--- src/rtl/regfile_mp.sv ---
`default_nettype none
// ============================================================================
// Module   : regfile_mp
// Brief    : Multi-port register file with optional zero entry, write-to-read
//            bypass and a per-entry busy scoreboard for pending producers.
// Revision : 1.0 - initial release
// ============================================================================
module regfile_mp #(
    parameter int WIDTH    = 32,
    parameter int DEPTH    = 32,
    parameter int NUM_RD   = 2,
    parameter int NUM_WR   = 1,
    parameter int ZERO_REG = 1,
    parameter int BYPASS   = 1,
    localparam int AW      = $clog2(DEPTH)
) (
    input  logic                     clk,
    input  logic                     rst,
    input  logic [NUM_WR-1:0]        wr_en,
    input  logic [NUM_WR*AW-1:0]     wr_idx,
    input  logic [NUM_WR*WIDTH-1:0]  wr_data,
    input  logic [NUM_RD*AW-1:0]     rd_idx,
    output logic [NUM_RD*WIDTH-1:0]  rd_data,
    output logic [NUM_RD-1:0]        rd_busy,
    input  logic                     issue_en,
    input  logic [AW-1:0]            issue_idx,
    output logic                     busy_any
);

    localparam logic c_zero_en = (ZERO_REG != 0);
    localparam logic c_byp_en  = (BYPASS != 0);

    logic [WIDTH-1:0] r_mem [DEPTH];
    logic [DEPTH-1:0] r_busy;
    logic [DEPTH-1:0] w_wr_dec;

    // Later write ports override earlier ones through NBA ordering.
    always_ff @(posedge clk) begin
        if (rst) begin
            for (int i = 0; i < DEPTH; i++) begin
                r_mem[i] <= '0;
            end
        end else begin
            for (int p = 0; p < NUM_WR; p++) begin
                if (wr_en[p] && !(c_zero_en && wr_idx[p*AW +: AW] == '0)) begin
                    r_mem[wr_idx[p*AW +: AW]] <= wr_data[p*WIDTH +: WIDTH];
                end
            end
        end
    end

    always_comb begin
        w_wr_dec = '0;
        for (int p = 0; p < NUM_WR; p++) begin
            if (wr_en[p]) begin
                w_wr_dec[wr_idx[p*AW +: AW]] = 1'b1;
            end
        end
    end

    // A same-cycle issue supersedes the writeback that would clear the entry.
    always_ff @(posedge clk) begin
        if (rst) begin
            r_busy <= '0;
        end else begin
            for (int i = 0; i < DEPTH; i++) begin
                if (c_zero_en && i == 0) begin
                    r_busy[i] <= 1'b0;
                end else if (issue_en && issue_idx == AW'(i)) begin
                    r_busy[i] <= 1'b1;
                end else if (w_wr_dec[i]) begin
                    r_busy[i] <= 1'b0;
                end
            end
        end
    end

    assign busy_any = |r_busy;

    for (genvar r = 0; r < NUM_RD; r++) begin : g_rd
        logic [AW-1:0]    w_idx;
        logic             w_hit;
        logic             w_zero;
        logic [WIDTH-1:0] w_fwd;

        assign w_idx  = rd_idx[r*AW +: AW];
        assign w_zero = c_zero_en && (w_idx == '0);

        always_comb begin
            w_hit = 1'b0;
            w_fwd = '0;
            for (int p = 0; p < NUM_WR; p++) begin
                if (wr_en[p] && wr_idx[p*AW +: AW] == w_idx) begin
                    w_hit = 1'b1;
                    w_fwd = wr_data[p*WIDTH +: WIDTH];
                end
            end
        end

        assign rd_data[r*WIDTH +: WIDTH] = w_zero               ? '0    :
                                           (c_byp_en && w_hit)  ? w_fwd :
                                                                  r_mem[w_idx];
        assign rd_busy[r] = !w_zero && r_busy[w_idx] && !(c_byp_en && w_hit);
    end

endmodule
`default_nettype wire

--- config.mk ---
export PLATFORM = asap7
export DESIGN_NAME = regfile_mp
export DESIGN_NICKNAME = d
export VERILOG_FILES = /design/src/rtl/regfile_mp.sv
export SDC_FILE = /design/constraint.sdc
export NUM_CORES = 2
export LEC_CHECK = 0
export BUFFER_PORTS_ARGS = -buffer_cell BUFx2_ASAP7_75t_R
export CAP_MARGIN = 20
export CORE_MARGIN = 2
export CORE_UTILIZATION = 25
export CORNER = WC
export DETAILED_ROUTE_END_ITERATION = 6
export GPL_ROUTABILITY_DRIVEN = 0
export HOLD_SLACK_MARGIN = 12.0
export PLACE_DENSITY_LB_ADDON = 0.12
export SLEW_MARGIN = 20
export SYNTH_ARGS = -nofsm -noshare
export SYNTH_HDL_FRONTEND = slang
export SYNTH_SLANG_ARGS = --single-unit
--- constraint.sdc ---
# times in ps, capacitances in fF
create_clock -name clk -period 1070 [get_ports clk]
set_input_delay 321 -clock clk [delete_from_list [all_inputs] [get_ports clk]]
set_output_delay 321 -clock clk [all_outputs]
set_load 5 [all_outputs]
==> flow_summary_export.csv <==
group,metric,value,unit
drt,vias_per_cell,9.425,
die,die_height,64.31,um
sta,min_period,1136,ps
critical_path,worstReg2RegStart,"r_busy[15]",
global_route,grt_max_degree,69,
place,dp_hpwl,27560,um
cts,cts.path.max_buffers,4,
sta,fin_ws,-65.95,ps
cts,cts_tree,"built",
die,start_util,25.19,%
cts,path_clk_slew,23,ps
cts,cts_buffers,74,
cts,cts_htree_levels,3,
drt,drt_first_pass_iters,6,
critical_path,required,749,ps
logic_synthesis,yosys.area.top_type,"DFFHQNx1",
logic_synthesis,netlist_instances,7327,
critical_path,critical_path_arrival,815,ps
finish,fin_util,28.75,%
critical_path,critPathMaxFanout,6,
global_route,grt_pass1_vias,62600,
sta,fin_skew,0,ps
drt,vias,78340,
finish,layout_commonest_cell,"OA21x2",
sta,fin_crit_sh,106.2,%
die,die-area,4135,um^2
pwr,p_leak,15470,nW
finish,final_nets,7647,
cts,clock-root-buffer,"BUFx16f",
global_route,track_usage,11.03,%
job,cap_violations,0,
outcome,status,"finished with violations",
logic_synthesis,syn_nets,7383,
drt,drc,0,
outcome,violations,"negative setup slack",
drt,wire_per_inst,4.841,um
logic_synthesis,synth_area_per_cell,0.1241,um^2
critical_path,cp-start-kind,"input pin",
sta,maxSlewHeadroom,19.34,%
sta,timing.hold.ws,90.74,ps
sta,rsz0062_at_grt,"true",
sta,fmax,0.8803,GHz
logic_synthesis,syn_area,909.2,um^2
finish,n_antenna_cell,0,
drt,drtIter0Drc,1681,
place,pre_cts_ws,-99.64,ps
logic_synthesis,ys_warn_count,1,
worst_hold_path,min_path_type,"reg2reg",
drt,ant_nets,0,
critical_path,critPathLaunch,"rd_idx[5]",
global_route,grt_first_pass_wirelength,51820,um
place,port_buffers,122,
critical_path,worst-setup-path-type,"in2out",
worst_hold_path,hold_start,"r_busy[2]",
logic_synthesis,synth.distinct_cells,44,
logic_synthesis,ys_seq_area_share,32.81,%
critical_path,end_kind,"primary output",
die,die_w,64.31,um
logic_synthesis,ys_seq_elements,1023,
logic_synthesis,async_flop_share,0,%
die,core,3609,um^2
drt,drt_wl_total,40240,um
logic_synthesis,synth-main-ff-cell,"DFFHQNx1",
sta,finalHoldViolCount,0,
cts,cts_sinks,1023,
global_route,gr-total-overflow,0,
die,ios,123,
finish,layout_common_cells,"1072 x OA21x2, 1023 x DFFHQNx1, 901 x OAI21x1, 714 x NAND2x1, 707 x OA211x2",
pwr,power,2.376,mW
logic_synthesis,synth_area_leaders,"DFFHQNx1 33%, OA21x2 12%, OAI21x1 12%",
sta,setup-violations-final,66,
pwr,power.density,2290,nW/um^2
finish,drive_above_1_share,44.09,%
cts,clkLatencyLatePin,158,ps
die,row_count,222,
sta,worst_pin_slew,258.1,ps
pwr,peakVddDrop,1.448,mV
sta,slew_viol_final,0,
logic_synthesis,yosys.area.top_type_share,32.81,%
finish,area_growth,14.13,%
finish,n_fill_cell,16360,
synth_stat cells, drive strengths merged, types with 2 or more instances:
cell type and n:
AND2 216, AND3 88, AND4 15, AND5 4
AO21 414, AO211 3, AO22 144, AO221 56
AO32 37, AO33 13, AOI21 15, AOI211 32
AOI22 47, AOI221 10, BUF 836, DFFHQN 1023
INV 510, NAND2 754, NOR2 87, NOR3 2
OA21 1072, OA211 707, OA222 3, OA31 18
OA33 20, OAI21 901, OAI22 3, OR2 73
OR3 141, OR4 69, OR5 4, XNOR2 7
routing by layer:
metal	routed length (um)	share of wire, %	global-route usage, %
M7	0	0	0
M6	0	0	0
M5	658	1.6	1.257
M4	3327	8.3	2.819
M3	19870	49	23.33
M2	16380	41	25.75
critical path, cell delays in order:
cell     delay (ps)
BUFx16f          27
BUFx6f           42
BUFx12f          27
BUFx2            40
OA211x2          51
AO21x1           34
OR4x1            61
OA211x2          78
AO32x1           61
BUFx3            43
kinds of logic after synthesis:
logic type | Yosys count | share of synthesized area [%]
AO/OA/AOI/OAI | 3497 | 43.08
flip-flops | 1023 | 32.81
XOR/XNOR | 7 | 0.1235
AND/OR/NAND/NOR | 1454 | 14.35
buffers and inverters | 1346 | 9.643
stage by stage:
step,TNS [ps],area [um^2],cells
global route,-3060,1038,8312
detailed placement,-5257,947.4,8008
finish,-2518,1038,8312
floorplan,0,909.2,7327
global placement,-5188,946.3,8002
CTS,-2155,1020,8229
layout make-up:
type                       count  area (um^2)  area share (%)
clock buffer                 115        38.53           3.714
clock inverter                14        1.516          0.1461
inverter                     510        23.33           2.248
multi-input combinational   4959        526.5           50.74
sequential                  1023        298.3           28.75
tap                          668        19.48           1.877
timing repair buffer        1020        129.6           12.49
timing repair inverter         3       0.3937         0.03794
sequential cells by signal, summed over array words and instances, names as in the netlist:
register  flops
r_busy       31
r_mem       992
final timing paths:
| kind | end | slack [ps] | cells past startpoint |
|---|---|---|---|
| setup reg to reg | r_busy[15] | 859 | 3 |
| hold / removal | r_busy[2] | 91 | 1 |
| setup / recovery | rd_data[44] | -66 | 10 |
| hold reg to reg | r_busy[2] | 91 | 1 |
repair_timing:
item	4_1_cts	5_1_grt
hold buffers	0	0
endpoints found under the setup margin	66	66
gates cloned	30	24
resized for setup	564	183
pin swaps	106	125
setup buffers	66	58
power breakdown:
group | internal, mW | switching [mW]
registers | 0.911 | 0.0115
logic | 0.197 | 0.239
clock network | 0.634 | 0.369
total | 1.74 | 0.620
No activity file was read; power rests on OpenSTA's default activity.
